Note: the PDK is modified. The flow below ran on IHP SG13G2 with a modified .lib file, in which the cells' delays, pin capacitances and power were randomly rescaled. The results are therefore not those of the original IHP SG13G2. The other PDK files (.lef, .gds, wire RC) are unchanged.

### src/rtl/uart_bus_ctrl.sv
// CPU-side register interface for the UART: mode/command programming, FIFO
// pop/push sequencing, sticky receive-error flags and the interrupt line.
module uart_bus_ctrl (
  input  logic       CLK50MHZ,
  input  logic       rst,
  input  logic       n_CS,
  input  logic       n_RD,
  input  logic       n_WR,
  input  logic       C_nD,
  input  logic [7:0] din,
  output logic [7:0] dout,
  input  logic [7:0] rx_data,
  input  logic       Rx_RDY,
  input  logic       Tx_RDY,
  input  logic       PE_in,
  input  logic       FE_in,
  input  logic       OE_in,
  output logic       rx_rd,
  output logic       tx_wr,
  output logic [7:0] tx_data,
  output logic       D_num,
  output logic       S_num,
  output logic [1:0] Par,
  output logic [1:0] baud_sel,
  output logic       rx_enable,
  output logic       tx_enable,
  output logic       Clr_EF,
  output logic       n_INT
);

  typedef enum logic {MODE_WAIT = 1'b0, CMD = 1'b1} state_t;

  state_t state;
  logic   wr_act, rd_act;
  logic   wr_act_p0, rd_act_p0;
  logic   wr_start, rd_start;
  logic   rx_ie;
  logic   pe_s, fe_s, oe_s;

  assign wr_act   = ~n_CS & ~n_WR;
  assign rd_act   = ~n_CS & ~n_RD;
  assign wr_start = wr_act & ~wr_act_p0;
  assign rd_start = rd_act & ~rd_act_p0;

  always_ff @(posedge CLK50MHZ) begin
    if (rst) begin
      state     <= MODE_WAIT;
      wr_act_p0 <= 1'b0;
      rd_act_p0 <= 1'b0;
      dout      <= 8'h00;
      tx_data   <= 8'h00;
      rx_rd     <= 1'b0;
      tx_wr     <= 1'b0;
      Clr_EF    <= 1'b0;
      D_num     <= 1'b1;
      S_num     <= 1'b0;
      Par       <= 2'b00;
      baud_sel  <= 2'b00;
      rx_enable <= 1'b0;
      tx_enable <= 1'b0;
      rx_ie     <= 1'b0;
      pe_s      <= 1'b0;
      fe_s      <= 1'b0;
      oe_s      <= 1'b0;
      n_INT     <= 1'b1;
    end else begin
      // p0: strobe history for edge detection; pulses default low
      wr_act_p0 <= wr_act;
      rd_act_p0 <= rd_act;
      rx_rd     <= 1'b0;
      tx_wr     <= 1'b0;
      Clr_EF    <= 1'b0;
      n_INT     <= ~((rx_ie & Rx_RDY) | pe_s | fe_s | oe_s);

      if (state == CMD) begin
        if (PE_in) pe_s <= 1'b1;
        if (FE_in) fe_s <= 1'b1;
        if (OE_in) oe_s <= 1'b1;
      end

      // Clears below come after the sets so a clear wins in the same cycle
      if (wr_start) begin
        if (C_nD) begin
          if (state == MODE_WAIT) begin
            baud_sel <= din[1:0];
            D_num    <= din[2];
            S_num    <= din[3];
            Par      <= din[5:4];
            state    <= CMD;
          end else if (din[6]) begin
            tx_enable <= 1'b0;
            rx_enable <= 1'b0;
            rx_ie     <= 1'b0;
            pe_s      <= 1'b0;
            fe_s      <= 1'b0;
            oe_s      <= 1'b0;
            D_num     <= 1'b1;
            S_num     <= 1'b0;
            Par       <= 2'b00;
            baud_sel  <= 2'b00;
            state     <= MODE_WAIT;
          end else begin
            tx_enable <= din[0];
            rx_ie     <= din[1];
            rx_enable <= din[2];
            if (din[4]) begin
              Clr_EF <= 1'b1;
              pe_s   <= 1'b0;
              fe_s   <= 1'b0;
              oe_s   <= 1'b0;
            end
          end
        end else if (state == CMD && tx_enable && Tx_RDY) begin
          tx_data <= din;
          tx_wr   <= 1'b1;
        end
      end

      if (rd_start) begin
        if (C_nD) begin
          dout <= {2'b00, (state == MODE_WAIT), oe_s, fe_s, pe_s, Rx_RDY, Tx_RDY};
        end else if (Rx_RDY) begin
          dout  <= rx_data;
          rx_rd <= 1'b1;
        end else begin
          dout <= 8'h00;
        end
      end
    end
  end

endmodule

### config.mk
export PLATFORM = ihp-sg13g2
export DESIGN_NAME = uart_bus_ctrl
export DESIGN_NICKNAME = d
export VERILOG_FILES = /design/src/rtl/uart_bus_ctrl.sv
export SDC_FILE = /design/constraint.sdc
export NUM_CORES = 1
export LEC_CHECK = 0
export BUFFER_PORTS_ARGS = -buffer_cell sg13g2_buf_2
export CAP_MARGIN = 20
export CORE_MARGIN = 20
export CORE_UTILIZATION = 55
export CTS_BUF_LIST = sg13g2_buf_4 sg13g2_buf_8
export CTS_CLUSTER_SIZE = 8
export DETAILED_ROUTE_END_ITERATION = 10
export GPL_TIMING_DRIVEN = 0
export LIB_FILES = /design/modified/sg13g2_stdcell_typ_1p20V_25C.lib
export PLACE_DENSITY_LB_ADDON = 0.15
export SETUP_SLACK_MARGIN = 0.05
export SYNTH_ARGS = -nofsm -noshare
export SYNTH_HDL_FRONTEND = slang
export SYNTH_SLANG_ARGS = --single-unit
### constraint.sdc
create_clock -name CLK50MHZ -period 1 [get_ports CLK50MHZ]
set_input_delay 0.1 -clock CLK50MHZ [delete_from_list [all_inputs] [get_ports CLK50MHZ]]
set_output_delay 0.1 -clock CLK50MHZ [all_outputs]
set_load 0.02 [all_outputs]
### ihp-sg13g2_excerpts/config.mk
# From ihp-sg13g2/config.mk (excerpt)
# The design's config.mk overrides what is set with ?=.
export DONT_USE_CELLS += \
sg13g2_lgcp_1 \
sg13g2_sighold \
sg13g2_slgcp_1 \
sg13g2_dfrbp_2
export IO_PLACER_V ?= Metal2
export IO_PLACER_H ?= Metal3
export CORE_MARGIN ?= 17.5
export PLACE_DENSITY ?= 0.65
export MIN_ROUTING_LAYER    ?= Metal2
export MAX_ROUTING_LAYER    ?= Metal5
### ihp-sg13g2_excerpts/tech.lef
# From ihp-sg13g2/lef/sg13g2_tech.lef (excerpt)
LAYER Metal2
  TYPE ROUTING ;
  DIRECTION VERTICAL ;
  PITCH 0.48 ;
  WIDTH 0.20 ;
END Metal2
LAYER Metal3
  TYPE ROUTING ;
  DIRECTION HORIZONTAL ;
  PITCH 0.42 ;
  WIDTH 0.20 ;
END Metal3
LAYER Metal4
  TYPE ROUTING ;
  DIRECTION VERTICAL ;
  PITCH 0.48 ;
  WIDTH 0.20 ;
END Metal4
LAYER Metal5
  TYPE ROUTING ;
  DIRECTION HORIZONTAL ;
  PITCH 0.42 ;
  WIDTH 0.20 ;
END Metal5
# From ihp-sg13g2/lef/sg13g2_stdcell.lef (excerpt)
SITE CoreSite
  CLASS CORE ;
  SIZE 0.48 BY 3.78 ;
END CoreSite
### ihp-sg13g2_excerpts/setRC.tcl
# From ihp-sg13g2/setRC.tcl (excerpt)
# kohm/um and pF/um, for estimates until the routed wires are extracted.
set_layer_rc -layer Metal2 -resistance 2.53519E-03 -capacitance 1.69121E-04
set_layer_rc -layer Metal3 -resistance 1.54329E-03 -capacitance 1.82832E-04
set_layer_rc -layer Metal4 -resistance 6.31424E-04 -capacitance 1.66454E-04
set_layer_rc -layer Metal5 -resistance 6.84051E-04 -capacitance 8.57431E-05
set_wire_rc -signal -resistance 2.07259E-03 -capacitance 1.73072E-04
set_wire_rc -clock -resistance 2.48603E-03 -capacitance 1.44812E-04
### ihp-sg13g2_excerpts/modified/cells.lib
/* modified .lib: these are not the original PDK's values */
/* Excerpt of the modified library that the flow read. It holds, for a selection of cell families,
   the type with the most total area after synthesis of the first run. Some cells of the worst setup
   path after synthesis of the first run are included. Some of that path's arcs have their delay
   table, with only the index points near the path's slews and loads. Where several tables fit an
   arc's edges, the slowest sets its delay; tables that set no delay on this path are left out.
   Further tables are examples, with their first few index points only. Other cells, attributes and
   tables are omitted. */
/* /design/modified/sg13g2_stdcell_typ_1p20V_25C.lib (modified) */
library (sg13g2_stdcell_typ_1p20V_25C) {
  delay_model : table_lookup;
  capacitive_load_unit (1,pf);
  leakage_power_unit : "1pW";
  time_unit : "1ns";
  voltage_unit : "1V";
  input_threshold_pct_fall : 50;
  input_threshold_pct_rise : 50;
  nom_voltage : 1.2;
  output_threshold_pct_fall : 50;
  output_threshold_pct_rise : 50;
  slew_lower_threshold_pct_fall : 20;
  slew_lower_threshold_pct_rise : 20;
  slew_upper_threshold_pct_fall : 80;
  slew_upper_threshold_pct_rise : 80;
  power_lut_template (POWER_7x7ds1) {
    variable_1 : input_transition_time;
    variable_2 : total_output_net_capacitance;
  }
  lu_table_template (TIMING_DELAY_7x7ds1) {
    variable_1 : input_net_transition;
    variable_2 : total_output_net_capacitance;
  }
  power_lut_template (passive_POWER_7x1ds1) {
    variable_1 : input_transition_time;
  }
  cell (sg13g2_a21oi_1) {
    area : 9.072;
    cell_leakage_power : 97.3055;
    pin (Y) {
      direction : "output";
      function : "!((A1*A2)+B1)";
      timing () {
        related_pin : "A1";
        timing_sense : negative_unate;
        timing_type : combinational;
        cell_rise (TIMING_DELAY_7x7ds1) {
          index_1 ("0.0186, 0.0966");
          index_2 ("0.001, 0.0234, 0.039");
          values ( \
            "0.0389355, 0.148323, 0.223051", \
            "0.0602977, 0.175264, 0.250344" \
          );
        }
      }
      internal_power () {
        related_pin : "B1";
        rise_power (POWER_7x7ds1) {
          index_1 ("0.0186, 0.0966");
          index_2 ("0.001, 0.0234, 0.039");
          values ( \
            "0.00154335, 0.00185128, 0.00182287", \
            "0.00150244, 0.00168001, 0.00171306" \
          );
        }
      }
    }
    pin (A1) {
      direction : "input";
      capacitance : 0.00232072;
    }
    pin (A2) {
      direction : "input";
      capacitance : 0.00234811;
    }
    pin (B1) {
      direction : "input";
      capacitance : 0.00221628;
    }
  }
  cell (sg13g2_and3_1) {
    area : 12.7008;
    cell_leakage_power : 102.663;
    pin (X) {
      direction : "output";
      function : "(A*B*C)";
      timing () {
        related_pin : "A";
        timing_sense : positive_unate;
        timing_type : combinational;
        cell_rise (TIMING_DELAY_7x7ds1) {
          index_1 ("0.0186, 0.0966, 0.174");
          index_2 ("0.001, 0.0234, 0.039");
          values ( \
            "0.0755163, 0.139027, 0.175956", \
            "0.102228, 0.166167, 0.203338", \
            "0.121673, 0.186902, 0.224091" \
          );
        }
      }
    }
    pin (A) {
      direction : "input";
      capacitance : 0.00225679;
    }
    pin (B) {
      direction : "input";
      capacitance : 0.00223782;
    }
    pin (C) {
      direction : "input";
      capacitance : 0.00224501;
    }
  }
  cell (sg13g2_buf_1) {
    area : 7.2576;
    cell_leakage_power : 132.38;
    pin (X) {
      direction : "output";
      function : "A";
    }
    pin (A) {
      direction : "input";
      capacitance : 0.00233129;
    }
  }
  cell (sg13g2_buf_4) {
    area : 14.5152;
    pin (X) {
      direction : "output";
      function : "A";
      timing () {
        related_pin : "A";
        timing_sense : positive_unate;
        timing_type : combinational;
        cell_fall (TIMING_DELAY_7x7ds1) {
          index_1 ("0.0186, 0.0966");
          index_2 ("0.001, 0.0936, 0.156");
          values ( \
            "0.0636935, 0.129179, 0.1653", \
            "0.101842, 0.168356, 0.204637" \
          );
        }
      }
    }
    pin (A) {
      direction : "input";
      capacitance : 0.00381321;
    }
  }
  cell (sg13g2_dfrbpq_1) {
    area : 48.9888;
    cell_leakage_power : 541.147;
    pin (Q) {
      direction : "output";
      function : "IQ";
      timing () {
        related_pin : "CLK";
        timing_sense : non_unate;
        timing_type : rising_edge;
        cell_rise (TIMING_DELAY_7x7ds1) {
          index_1 ("0.0186, 0.0966, 0.174");
          index_2 ("0.001, 0.0234");
          values ( \
            "0.101603, 0.144011", \
            "0.126024, 0.168806", \
            "0.142709, 0.185413" \
          );
        }
      }
    }
    pin (CLK) {
      direction : "input";
      capacitance : 0.00232653;
      internal_power () {
        rise_power (passive_POWER_7x1ds1) {
          index_1 ("0.0186, 0.0966, 0.174");
          values ( \
            "0.00673855, 0.0065029, 0.00651901" \
          );
        }
      }
    }
    pin (D) {
      direction : "input";
      capacitance : 0.00119248;
    }
    pin (RESET_B) {
      direction : "input";
      capacitance : 0.00427279;
    }
    ff (IQ,IQN) {
      clear : "RESET_B'";
      clocked_on : "CLK";
      next_state : "D";
    }
  }
  cell (sg13g2_inv_1) {
    area : 5.4432;
    cell_leakage_power : 44.7323;
    pin (Y) {
      direction : "output";
      function : "!(A)";
      timing () {
        related_pin : "A";
        timing_sense : negative_unate;
        timing_type : combinational;
        cell_rise (TIMING_DELAY_7x7ds1) {
          index_1 ("0.0186, 0.0966");
          index_2 ("0.001, 0.0234, 0.039");
          values ( \
            "0.0180969, 0.0747093, 0.112761", \
            "0.0350534, 0.112094, 0.151661" \
          );
        }
      }
    }
    pin (A) {
      direction : "input";
      capacitance : 0.00206456;
    }
  }
  cell (sg13g2_mux2_1) {
    area : 18.144;
    cell_leakage_power : 160.12;
    pin (X) {
      direction : "output";
      function : "(!S*A0)+(S*A1)";
      timing () {
        related_pin : "S";
        timing_sense : negative_unate;
        timing_type : combinational;
        when : "(A0 * !A1)";
        cell_fall (TIMING_DELAY_7x7ds1) {
          index_1 ("0.0186, 0.0966, 0.174, 0.3294");
          index_2 ("0.001, 0.0234, 0.039");
          values ( \
            "0.106727, 0.157607, 0.185424", \
            "0.132434, 0.183258, 0.211169", \
            "0.148815, 0.199548, 0.227574", \
            "0.172312, 0.223118, 0.251067" \
          );
        }
      }
    }
    pin (A0) {
      direction : "input";
      capacitance : 0.00266933;
    }
    pin (A1) {
      direction : "input";
      capacitance : 0.00276923;
    }
    pin (S) {
      direction : "input";
      capacitance : 0.0048483;
    }
  }
  cell (sg13g2_nand4_1) {
    area : 10.8864;
    cell_leakage_power : 96.1504;
    pin (Y) {
      direction : "output";
      function : "!(A*B*C*D)";
      timing () {
        related_pin : "A";
        timing_sense : negative_unate;
        timing_type : combinational;
        cell_rise (TIMING_DELAY_7x7ds1) {
          index_1 ("0.0186, 0.0966");
          index_2 ("0.001, 0.0234, 0.039");
          values ( \
            "0.025074, 0.0834922, 0.12327", \
            "0.0483233, 0.123278, 0.164257" \
          );
        }
      }
    }
    pin (A) {
      direction : "input";
      capacitance : 0.00246909;
    }
    pin (B) {
      direction : "input";
      capacitance : 0.00258889;
    }
    pin (C) {
      direction : "input";
      capacitance : 0.002605;
    }
    pin (D) {
      direction : "input";
      capacitance : 0.00257943;
    }
  }
  cell (sg13g2_nor2b_1) {
    area : 9.072;
    cell_leakage_power : 87.2729;
    pin (Y) {
      direction : "output";
      function : "!(A+!B_N)";
      internal_power () {
        related_pin : "B_N";
        rise_power (POWER_7x7ds1) {
          index_1 ("0.0186, 0.0966");
          index_2 ("0.001, 0.0234, 0.039");
          values ( \
            "0.00471511, 0.00489586, 0.00488295", \
            "0.00460744, 0.0048388, 0.00494004" \
          );
        }
      }
    }
    pin (A) {
      direction : "input";
      capacitance : 0.00271884;
    }
    pin (B_N) {
      direction : "input";
      capacitance : 0.00210731;
    }
  }
  cell (sg13g2_nor3_2) {
    area : 16.3296;
    pin (Y) {
      direction : "output";
      function : "!(A+B+C)";
      timing () {
        related_pin : "A";
        timing_sense : negative_unate;
        timing_type : combinational;
        cell_rise (TIMING_DELAY_7x7ds1) {
          index_1 ("0.0186, 0.0966");
          index_2 ("0.001, 0.0468, 0.078");
          values ( \
            "0.061442, 0.241571, 0.36241", \
            "0.0835036, 0.265646, 0.386922" \
          );
        }
      }
    }
    pin (A) {
      direction : "input";
      capacitance : 0.00535651;
    }
    pin (B) {
      direction : "input";
      capacitance : 0.00534917;
    }
    pin (C) {
      direction : "input";
      capacitance : 0.00518182;
    }
  }
  cell (sg13g2_o21ai_1) {
    area : 9.072;
    cell_leakage_power : 101.312;
    pin (Y) {
      direction : "output";
      function : "!((A1+A2)*B1)";
      timing () {
        related_pin : "A1";
        timing_sense : negative_unate;
        timing_type : combinational;
        cell_rise (TIMING_DELAY_7x7ds1) {
          index_1 ("0.0186, 0.0966");
          index_2 ("0.001, 0.0234");
          values ( \
            "0.0507995, 0.169957", \
            "0.0724647, 0.194584" \
          );
        }
      }
    }
    pin (A1) {
      direction : "input";
      capacitance : 0.00246123;
    }
    pin (A2) {
      direction : "input";
      capacitance : 0.00243864;
    }
    pin (B1) {
      direction : "input";
      capacitance : 0.00234303;
    }
  }
  cell (sg13g2_or3_1) {
    area : 12.7008;
    cell_leakage_power : 109.731;
    pin (X) {
      direction : "output";
      function : "(A+B+C)";
      timing () {
        related_pin : "A";
        timing_sense : positive_unate;
        timing_type : combinational;
        cell_fall (TIMING_DELAY_7x7ds1) {
          index_1 ("0.0186, 0.0966, 0.174");
          index_2 ("0.001, 0.0234");
          values ( \
            "0.0877569, 0.13722", \
            "0.105582, 0.155148", \
            "0.118026, 0.168372" \
          );
        }
      }
    }
    pin (A) {
      direction : "input";
      capacitance : 0.0020235;
    }
    pin (B) {
      direction : "input";
      capacitance : 0.00197155;
    }
    pin (C) {
      direction : "input";
      capacitance : 0.0018744;
    }
  }
  cell (sg13g2_tiehi) {
    area : 7.2576;
    cell_leakage_power : 45.8722;
    pin (L_HI) {
      direction : "output";
      function : "1";
    }
  }
}
Results with the modified .lib:
* Cells and area after synthesis of the first run, for the excerpt's cell types
** Instances and area
- dfrbpq_1 :: number 35, area of all instances 1714.6 µm²
- nor2b_1 :: number 17, area of all instances 154.2 µm²
- a21oi_1 :: number 16, area of all instances 145.2 µm²
- mux2_1 :: number 7, area of all instances 127.0 µm²
- o21ai_1 :: number 14, area of all instances 127.0 µm²
- nand4_1 :: number 7, area of all instances 76.2 µm²
- and3_1 :: number 3, area of all instances 38.1 µm²
- or3_1 :: number 3, area of all instances 38.1 µm²
- buf_1 :: number 5, area of all instances 36.3 µm²
- nor3_2 :: number 2, area of all instances 32.7 µm²
- inv_1 :: number 5, area of all instances 27.2 µm²
- buf_4 :: number 1, area of all instances 14.5 µm²
- tiehi :: number 1, area of all instances 7.3 µm²
- types not in the excerpt (12) :: number 46, area of all instances 417.1 µm²
- all cells :: number 162, area of all instances 2955.5 µm²

* Slew, load and delay along the worst setup path after synthesis of the first run
Ideal clock, no wire load.
** Start of the path
- Path kind :: input-to-reg
- Input arrival :: 0.1000 ns
** Arcs
- or3_1 :: pins A->X, edges fall->fall, input slew 0.0000 ns, load capacitance 0.0036 pF, cell delay 0.0894 ns
- buf_4 :: pins A->X, edges fall->fall, input slew 0.0239 ns, load capacitance 0.0278 pF, cell delay 0.0852 ns
- nor3_2 :: pins A->Y, edges fall->rise, input slew 0.0367 ns, load capacitance 0.0245 pF, cell delay 0.1591 ns
- mux2_1 :: pins S->X, edges rise->fall, input slew 0.1670 ns, load capacitance 0.0012 pF, cell delay 0.1478 ns
** At the end point
- Data arrival time :: 0.5815 ns
- Data required time :: 0.9227 ns
- Path slack :: 0.3412 ns

Results with the modified .lib:
==> results of run 1 <==
[worst reg2reg max path, delay by kind of cell, from the launching register on]
kind                   cells  stage delay, ns
AND/OR/NAND/NOR            2            0.31
multiplexers               1            0.16
buffers and inverters      2            0.23
flip-flops                 1            0.12
[metrics by stage]
stage / std cells / hold WS [ns] / power (mW) / area, µm²
after floorplan: 196 / 0.142 / 1.29 / 3200
after global placement: 250 / 0.191 / 1.38 / 3690
after detailed placement: 258 / 0.190 / 1.39 / 3750
after CTS: 273 / 0.0148 / 2.08 / 3920
after global routing: 273 / 0.00629 / 2.16 / 3920
final: 273 / 0.0232 / 2.06 / 3920
[cells in the mapped netlist, drive strengths merged]
cell,instances,area share
o21ai,14,0.043
a22oi,5,0.018
or2,1,0.0031
mux2,7,0.043
or4,1,0.0049
nand3,3,0.0092
or3,3,0.013
inv,5,0.0092
buf,9,0.026
dfrbpq,35,0.58
and3,3,0.013
nor2,5,0.012
nor4,2,0.0074
nand2b,3,0.0092
a21oi,16,0.049
tiehi,1,0.0025
nor2b,17,0.052
nor3,12,0.042
nand2,11,0.028
a21o,2,0.0086
nand4,7,0.026
[layout make-up]
type / instances / area [µm²]
Buffer: 9 / 78.0
Fill cell: 232 / 1040
Tie cell: 35 / 254
Sequential cell: 35 / 1710
Timing Repair Buffer: 63 / 564
Multi-Input combinational cell: 112 / 1130
Clock inverter: 5 / 27.2
Clock buffer: 9 / 131
Inverter: 5 / 27.2
[cell families after synthesis]
group / Yosys count
simple gates: 68
compound gates: 37
flops: 35
buf+inv: 14
mux: 7
other cells: 1
[power by group]
| part | total [mW] | switching, mW | internal (mW) |
|---|---|---|---|
| clock | 0.679 | 0.302 | 0.377 |
| combinational | 0.202 | 0.116 | 0.0862 |
| sequential | 1.18 | 0.00993 | 1.17 |
| total | 2.06 | 0.427 | 1.64 |
[timing repair]
item | CTS | global route
setup endpoints to repair | 0 | 0
hold endpoints to repair | 1 | 0
hold buffers | 1 | 0
setup buffers | 0 | 0
[how the worst max path moves through the flow]
stage	from	end	cells after the start
2_1_floorplan	n_CS	tx_data[2]$_SDFFE_PP0P_	4
3_3_place_gp	n_CS	tx_data[0]$_SDFFE_PP0P_	5
3_5_place_dp	n_CS	tx_data[1]$_SDFFE_PP0P_	6
4_1_cts	wr_act_p0$_SDFF_PP0_	tx_data[1]$_SDFFE_PP0P_	5
5_1_grt	wr_act_p0$_SDFF_PP0_	tx_data[1]$_SDFFE_PP0P_	5
6_report	wr_act_p0$_SDFF_PP0_	tx_data[1]$_SDFFE_PP0P_	5
[registers in the layout, summed over array words and instances, names as in the netlist]
signal	count
Clr_EF	1
D_num	1
Par	2
S_num	1
baud_sel	2
dout	8
fe_s	1
n_INT	1
oe_s	1
pe_s	1
rd_act_p0	1
rx_enable	1
rx_ie	1
rx_rd	1
state	1
tx_data	8
tx_enable	1
tx_wr	1
wr_act_p0	1
[per-layer routing]
layer / GRT usage / vias to the layer above / part of all wire
Metal1: - / 785 / -
Metal2: 0.183 / 613 / 0.55
Metal3: 0.112 / 18 / 0.44
Metal4: 0 / 6 / 0.0070
Metal5: 0 / - / 0.0048
==> results.md, run 1 <==
- Startpoint types: flip-flop
- Root Buffer: buf_4
- CTS clk-pin slew, worst paths: 0.04 ns
- Pins over their fanout limit: 0
- Slowest cell on the critical path: nor3_2
- Xor/xnor cell area share of the yosys netlist: 0
- Total core area: 4960 µm²
- Tap Cells: 0
- Leakage: 76.7 nW
- RR Endpoint: tx_data[1]$_SDFFE_PP0P_
- Routed Metal2 length: 3.45 mm
- Reg-to-reg critical path startpoint: wr_act_p0$_SDFF_PP0_
- DP Worst Slack: 0.0319 ns
- GP Congestion: 0.521
- CTS tree: done
- Largest family of logic cells by synthesized area: simple AND/OR/NAND/NOR gates
- Least-Margin Pin Slew: 0.247 ns
- Seq/Total Area, Yosys: 0.580
- Setup violations, final: 0
- Post-synthesis cell count: 162
- Clock Path Buffers: 2
- DR WL Metal3: 2.75 mm
- Post-layout util: 0.791
- Synth cell types: 25
- Share of cells above drive strength 1: 0.256
- Vias: 1422
- Max rail drop VDD: 3.57 mV
- Commonest non-fill, non-tap cell in the layout: buf_2
- # diodes: 0
- Critical path, cell by cell: or3_1 -> buf_4 -> buf_1 -> nor3_2 -> mux2_1
- Worst-Skew Late Latency: 0.23 ns
- Max-cap violations: 0
- Req. time, crit path: 1.15 ns
- Compound-gate portion of the synthesized area: 0.119
- #FFs+latches synth: 35
- Crit path largest cell delay: 0.22 ns
- Unrepaired setup endpoints after global routing: false
- Final period utilization: 0.887
- Pre-antenna DRT Iters: 4
- Area grow syn2layout: 32.8%
- Die Area: 12800 µm²
- Rel. slew slack: 0.901
- Layout Skew: 0.00429 ns
- Site row count: 18
- Chip height: 113 µm
- PD cells: 526 nW/µm²
- Sink Count: 35
- Hold Path End: dout[6]$_SDFFE_PP0P_
- Worst path arrival time: 1.04 ns
- Mux share of post-synthesis cell area: 0.0430
- CP top delay family: simple AND/OR/NAND/NOR gates
- Drt total wl: 6.28 mm
- Ys Warns: 1
- Initial core utilization: 0.595
- Metal4 wire len: 44 µm
- Reg2reg setup slack: 0.11 ns
- Crit path max fanout: 8
- Die W: 113 µm
- R2R depth: 5
- Hold Path Class: in -> reg
- Final Hold Viols: 0
- TritonCTS Buffers: 9
- Setup ws final: 0.113 ns
- Nets: 297
- Outcome: finished, final reports clean
- Min-Delay Path Depth: 3
- GRT Residual Overflow: 0
- Highest clock rate: 1.13 GHz
- Buffers on Ports: 54
- Largest net degree at the start of global routing: 9
- Mean Syn Cell Area: 18.2 µm²
- CP Class: reg -> reg
- Antenna viol nets, final: 0
- Vias in the first global route: 1490
- Htree depth: 3
- Vias per Instance: 5.21
- Most frequent cells in the layout: 57 x buf_2, 35 x dfrbpq_1, 35 x tiehi
- Simple-gate share of the synthesized area: 0.220
- Post-DP HPWL: 5.05 mm
- Initial antenna violation count: 0
- Total track usage: 0.0714
- Drc violations: 0
- Worst path bufs/invs: 2
- Count of pins over their slew limit: 0
- Routed WL per cell: 23.0 µm
- Final min period: 0.887 ns
- Min-delay src: rx_data[6]
- I/O pin cnt: 55
- First-pass GRT wire length: 9.53 mm
- Post-CTS Resized: 0
- Syn Std Cell Area: 2960 µm²
- CP endpoint kind: flip-flop
- Starting DRC count in detailed routing: 51
- Setup TNS: 0 ns
Note: power is estimated with default switching activity, not from simulation.
==> run 2, diff against run 1 <==
--- a/config.mk
+++ b/config.mk
@@ -5,7 +5,7 @@
 export SDC_FILE = /design/constraint.sdc
 export NUM_CORES = 1
 export LEC_CHECK = 0
-export BUFFER_PORTS_ARGS = -buffer_cell sg13g2_buf_2
+export BUFFER_PORTS_ARGS = -buffer_cell sg13g2_buf_1
 export CAP_MARGIN = 20
 export CORE_MARGIN = 20
 export CORE_UTILIZATION = 55
@@ -14,6 +14,7 @@
 export DETAILED_ROUTE_END_ITERATION = 10
 export GPL_TIMING_DRIVEN = 0
 export LIB_FILES = /design/modified/sg13g2_stdcell_typ_1p20V_25C.lib
+export MAX_ROUTING_LAYER = Metal4
 export PLACE_DENSITY_LB_ADDON = 0.15
 export SETUP_SLACK_MARGIN = 0.05
 export SYNTH_ARGS = -nofsm -noshare
Results with the modified .lib:
==> results.md, run 2 (synthesized netlist as in run 1, its figures left out) <==
- Final period utilization: 0.879
- TritonCTS Buffers: 9
- GRT Residual Overflow: 0
- Layout Skew: 0.00326 ns
- Vias: 1409
- Max-cap violations: 0
- Count of pins over their slew limit: 0
- CP endpoint kind: flip-flop
- CTS clk-pin slew, worst paths: 0.04 ns
- Routed Metal2 length: 3.46 mm
- P_int: 1.62 mW
- Tap Cells: 0
- Placed cell area: 3650 µm²
- Share of cells above drive strength 1: 0.0586
- Biggest regs: dout x8, tx_data x8
- Nets: 297
- Comb pwr share: 0.090
- Routed WL per cell: 22.6 µm
- Placed Cells: 258
- Least-Margin Pin Slew: 0.242 ns
- Setup TNS: 0 ns
- Net Sw Frac: 0.206
- First-pass GRT wire length: 9.53 mm
- Post-DP HPWL: 5.13 mm
- Sink Count: 35
- PD cells: 533 nW/µm²
- Startpoint types: flip-flop
- Rel. slew slack: 0.904
- Pre-antenna DRT Iters: 4
- Final min period: 0.879 ns
- Most frequent cells in the layout: 67 x buf_1, 35 x dfrbpq_1, 35 x tiehi
- Die W: 113 µm
- Req. time, crit path: 1.15 ns
- Buffers on Ports: 54
- Finished Layout Cells: 273
- Pwr Total: 2.04 mW
- Chip height: 113 µm
- Commonest non-fill, non-tap cell in the layout: buf_1
- I/O pin cnt: 55
- R2R depth: 5
- Area grow syn2layout: 29.5%
- Outcome: finished, final reports clean
- Site row count: 18
- Initial core utilization: 0.595
- Post-CTS Resized: 0
- Clock share of power: 0.330
- Die Area: 12800 µm²
- Drc violations: 0
- Unrepaired setup endpoints after global routing: false
- Min-Delay Path Depth: 3
- Final Hold Viols: 0
- CP Class: reg -> reg
- Hold Slack: 0.0261 ns
- Total track usage: 0.0990
- Total core area: 4960 µm²
- Switching power: 0.420 mW
- Design area: 3830 µm²
- Worst path arrival time: 1.03 ns
- Worst-Skew Late Latency: 0.23 ns
- DR WL Metal3: 2.64 mm
- Clock Path Buffers: 2
- # diodes: 0
- Metal4 wire len: 82 µm
- Vias in the first global route: 1492
- Leakage: 75.0 nW
- Starting DRC count in detailed routing: 117
- Drt total wl: 6.18 mm
- Initial antenna violation count: 0
- Max rail drop VDD: 3.00 mV
- Setup violations, final: 0
- Highest clock rate: 1.14 GHz
- Antenna viol nets, final: 0
- GP Congestion: 0.653
- Largest net degree at the start of global routing: 9
- Postcts setup bufs: 0
- Htree depth: 3
- Root Buffer: buf_4
- Vias per Instance: 5.16
- Pins over their fanout limit: 0
- Hold Path Class: in -> reg
- CTS tree: done
- Crit path max fanout: 8
- Seq pwr share: 0.580
[run 2: power by group through the flow]
stage / sequential (mW) / clock, mW / combinational [mW]
global route: 1.18 / 0.748 / 0.204
finish: 1.18 / 0.673 / 0.183
floorplan: 1.21 / 0 / 0.0833
global placement: 1.20 / 0 / 0.166
CTS: 1.18 / 0.693 / 0.180
detailed placement: 1.20 / 0 / 0.177
[run 2: path summary, 6_finish.rpt]
kind                   startpoint  slack [ns]                      end
max          wr_act_p0$_SDFF_PP0_        0.12  tx_data[1]$_SDFFE_PP0P_
min                    rx_data[6]        0.03     dout[6]$_SDFFE_PP0P_
min reg2reg    S_num$_SDFFE_PP0P_        0.20       S_num$_SDFFE_PP0P_
max reg2reg  wr_act_p0$_SDFF_PP0_        0.12  tx_data[1]$_SDFFE_PP0P_
[run 2: layout make-up]
cell class                      count  area, µm²
Fill cell                         242       1140
Tie cell                           35        254
Inverter                            5       27.2
Timing Repair Buffer               63        466
Multi-Input combinational cell    112       1130
Sequential cell                    35       1710
Clock buffer                        9        131
Buffer                              9       78.0
Clock inverter                      5       27.2
[run 2: critical path, stage by stage, from the launching register on]
cell	delay (ns)
dfrbpq_1	0.12
or3_1	0.08
buf_4	0.07
buf_1	0.13
nor3_2	0.23
mux2_1	0.17
[run 2: metrics by stage]
stage               worst slack, ns  utilization
floorplan                     0.341            -
global placement              0.141        0.724
detailed placement          0.00602        0.736
CTS                           0.114        0.771
global route                 0.0582        0.771
finish                        0.121        0.771
[run 2: timing repair]
item                                   4_1_cts  5_1_grt
endpoints found under the hold margin        1        0
setup endpoints to repair                    0        0
hold buffers                                 1        0
[run 2: layer usage]
metal   vias up  share of wire  GRT usage
Metal4        0          0.013          0
Metal3       17           0.43      0.103
Metal2      606           0.56      0.192
Metal5        -              0          -
Metal1      786              -          -
==> run 3, diff against run 2 <==
--- a/config.mk
+++ b/config.mk
@@ -8,14 +8,14 @@
 export BUFFER_PORTS_ARGS = -buffer_cell sg13g2_buf_1
 export CAP_MARGIN = 20
 export CORE_MARGIN = 20
-export CORE_UTILIZATION = 55
-export CTS_BUF_LIST = sg13g2_buf_4 sg13g2_buf_8
+export CORE_UTILIZATION = 48
+export CTS_BUF_LIST = sg13g2_buf_8
 export CTS_CLUSTER_SIZE = 8
 export DETAILED_ROUTE_END_ITERATION = 10
 export GPL_TIMING_DRIVEN = 0
 export LIB_FILES = /design/modified/sg13g2_stdcell_typ_1p20V_25C.lib
 export MAX_ROUTING_LAYER = Metal4
-export PLACE_DENSITY_LB_ADDON = 0.15
+export PLACE_DENSITY_LB_ADDON = 0.08
 export SETUP_SLACK_MARGIN = 0.05
 export SYNTH_ARGS = -nofsm -noshare
 export SYNTH_HDL_FRONTEND = slang
==> constraint.sdc (replaced) <==
create_clock -name CLK50MHZ -period 0.8 [get_ports CLK50MHZ]
set_input_delay 0.08 -clock CLK50MHZ [delete_from_list [all_inputs] [get_ports CLK50MHZ]]
set_output_delay 0.08 -clock CLK50MHZ [all_outputs]
set_load 0.02 [all_outputs]
Results with the modified .lib:
==> results.md, run 3 (synthesized netlist as in run 1, its figures left out) <==
- Routed Metal2 length: 3.29 mm
- Pins over their fanout limit: 0
- Most frequent cells in the layout: 66 x buf_1, 35 x tiehi, 34 x dfrbpq_1
- Routed WL per cell: 22.4 µm
- Die W: 118 µm
- Site row count: 20
- Crit path largest cell delay: 0.12 ns
- Crit path max fanout: 6
- Unrepaired setup endpoints after global routing: true
- Setup TNS: 0 ns
- Largest net degree at the start of global routing: 9
- Nets: 300
- GP Congestion: 0.627
- Layout Skew: 0.00330 ns
- CP startpoint: wr_act_p0$_SDFF_PP0_
- Drc violations: 0
- Initial antenna violation count: 0
- Hold Path Class: in -> reg
- Total core area: 5910 µm²
- I/O pin cnt: 55
- Design area: 4010 µm²
- Rel. slew slack: 0.901
- Worst-Skew Late Latency: 0.18 ns
- Chip height: 118 µm
- RR Endpoint: tx_data[7]$_SDFFE_PP0P_
- Highest clock rate: 1.33 GHz
- Setup ws final: 0.0506 ns
- Req. time, crit path: 0.90 ns
- Final Hold Viols: 0
- Clock Path Buffers: 2
- Die Area: 14000 µm²
- CP endpoint kind: flip-flop
- Biggest regs: dout x8, tx_data x8
- Final min period: 0.749 ns
- Worst path arrival time: 0.85 ns
- Startpoint types: flip-flop
- Vias: 1406
- Antenna viol nets, final: 0
- Pre-antenna DRT Iters: 4
- GRT Residual Overflow: 0
- Final period utilization: 0.937
- Share of cells above drive strength 1: 0.0906
- Vias per Instance: 5.09
- Sink Count: 35
- DR WL Metal3: 2.79 mm
- Placed Cells: 258
- Total track usage: 0.0890
- Drt total wl: 6.18 mm
- Least-Margin Pin Slew: 0.248 ns
- # diodes: 0
- Root Buffer: buf_8
- R2R depth: 6
- WP depth: 6
- TritonCTS Buffers: 9
- Commonest non-fill, non-tap cell in the layout: buf_1
- Worst path bufs/invs: 3
- Leakage: 117 nW
- FILL cells: 326
- Finished Layout Cells: 276
- Max-cap violations: 0
- Initial core utilization: 0.500
- First-pass GRT wire length: 9.40 mm
- PD cells: 777 nW/µm²
- CP Class: reg -> reg
- Placed cell area: 3650 µm²
- Critical path, cell by cell: or3_1 -> buf_8 -> buf_16 -> nor3_2 -> buf_8 -> mux2_1
- Post-DP HPWL: 4.88 mm
- Outcome: finished, final reports clean
- DP Worst Slack: -0.176 ns
- Hold Slack: 0.0472 ns
- Htree depth: 3
- CTS tree: done
- Buffers on Ports: 54
- Metal4 wire len: 102 µm
- Starting DRC count in detailed routing: 101
- Reg-to-reg critical path startpoint: wr_act_p0$_SDFF_PP0_
- CTS clk-pin slew, worst paths: 0.03 ns
- Count of pins over their slew limit: 0
- Vias in the first global route: 1450
- Reg2reg setup slack: 0.05 ns
- Worst path most repeated cell: buf_8
- End of the critical path: tx_data[7]$_SDFFE_PP0P_
- CP top delay family: buffers and inverters
- Area grow syn2layout: 35.7%
- Tap Cells: 0
- Setup violations, final: 0
- Max rail drop VDD: 5.38 mV
- Slowest cell on the critical path: mux2_1
[run 3: layout make-up]
type                    count  area, µm²  area share
repair buffers             66        539       0.134
flip-flops and latches     35       1720       0.428
inverters                   5       27.2     0.00679
clock inverters             5       27.2     0.00679
tie cells                  35        254      0.0633
clock buffers               9        212      0.0529
plain buffers               9       87.1      0.0217
multi-input cells         112       1150       0.286
[run 3: stage by stage]
step | total power, mW | utilization
6_report | 3.12 | 0.678
5_1_grt | 3.25 | 0.678
4_1_cts | 3.12 | 0.667
3_5_place_dp | 1.72 | 0.617
3_3_place_gp | 1.71 | 0.608
2_1_floorplan | 1.62 | -
[run 3: report_power, final]
group | internal, mW | switching, mW
Clock | 0.925 | 0.458
Combinational | 0.102 | 0.148
Sequential | 1.47 | 0.0117
Total | 2.50 | 0.618
[run 3: worst min path at each step]
stage,slack (ns),to,start,cells after the start
after floorplan,0.12,rd_act_p0$_SDFF_PP0_,n_CS,1
after global placement,0.19,dout[1]$_SDFFE_PP0P_,dout[1]$_SDFFE_PP0P_,2
after detailed placement,0.19,S_num$_SDFFE_PP0P_,S_num$_SDFFE_PP0P_,2
after CTS,0.04,rd_act_p0$_SDFF_PP0_,n_RD,2
after global routing,0.04,rd_act_p0$_SDFF_PP0_,n_RD,2
final,0.05,rd_act_p0$_SDFF_PP0_,n_RD,2
[run 3: worst register-to-register path, delay by kind of cell (launching register included)]
kind	cells	stage delay (ns)
buf+inv	3	0.26
flops	1	0.11
simple gates	2	0.18
mux	1	0.12
[run 3: repair_timing]
action                     in CTS  in global routing
hold buffers                    0                  0
pin swaps                       1                  0
gates resized for setup         6                  6
setup endpoints to repair      24                 24
setup buffers                   1                  3
[run 3: metal layers]
metal	GRT usage	vias up	part of all wire
Metal3	0.0983	19	0.45
Metal2	0.165	593	0.53
Metal1	-	794	-
Metal5	-	-	0
Metal4	0	0	0.016
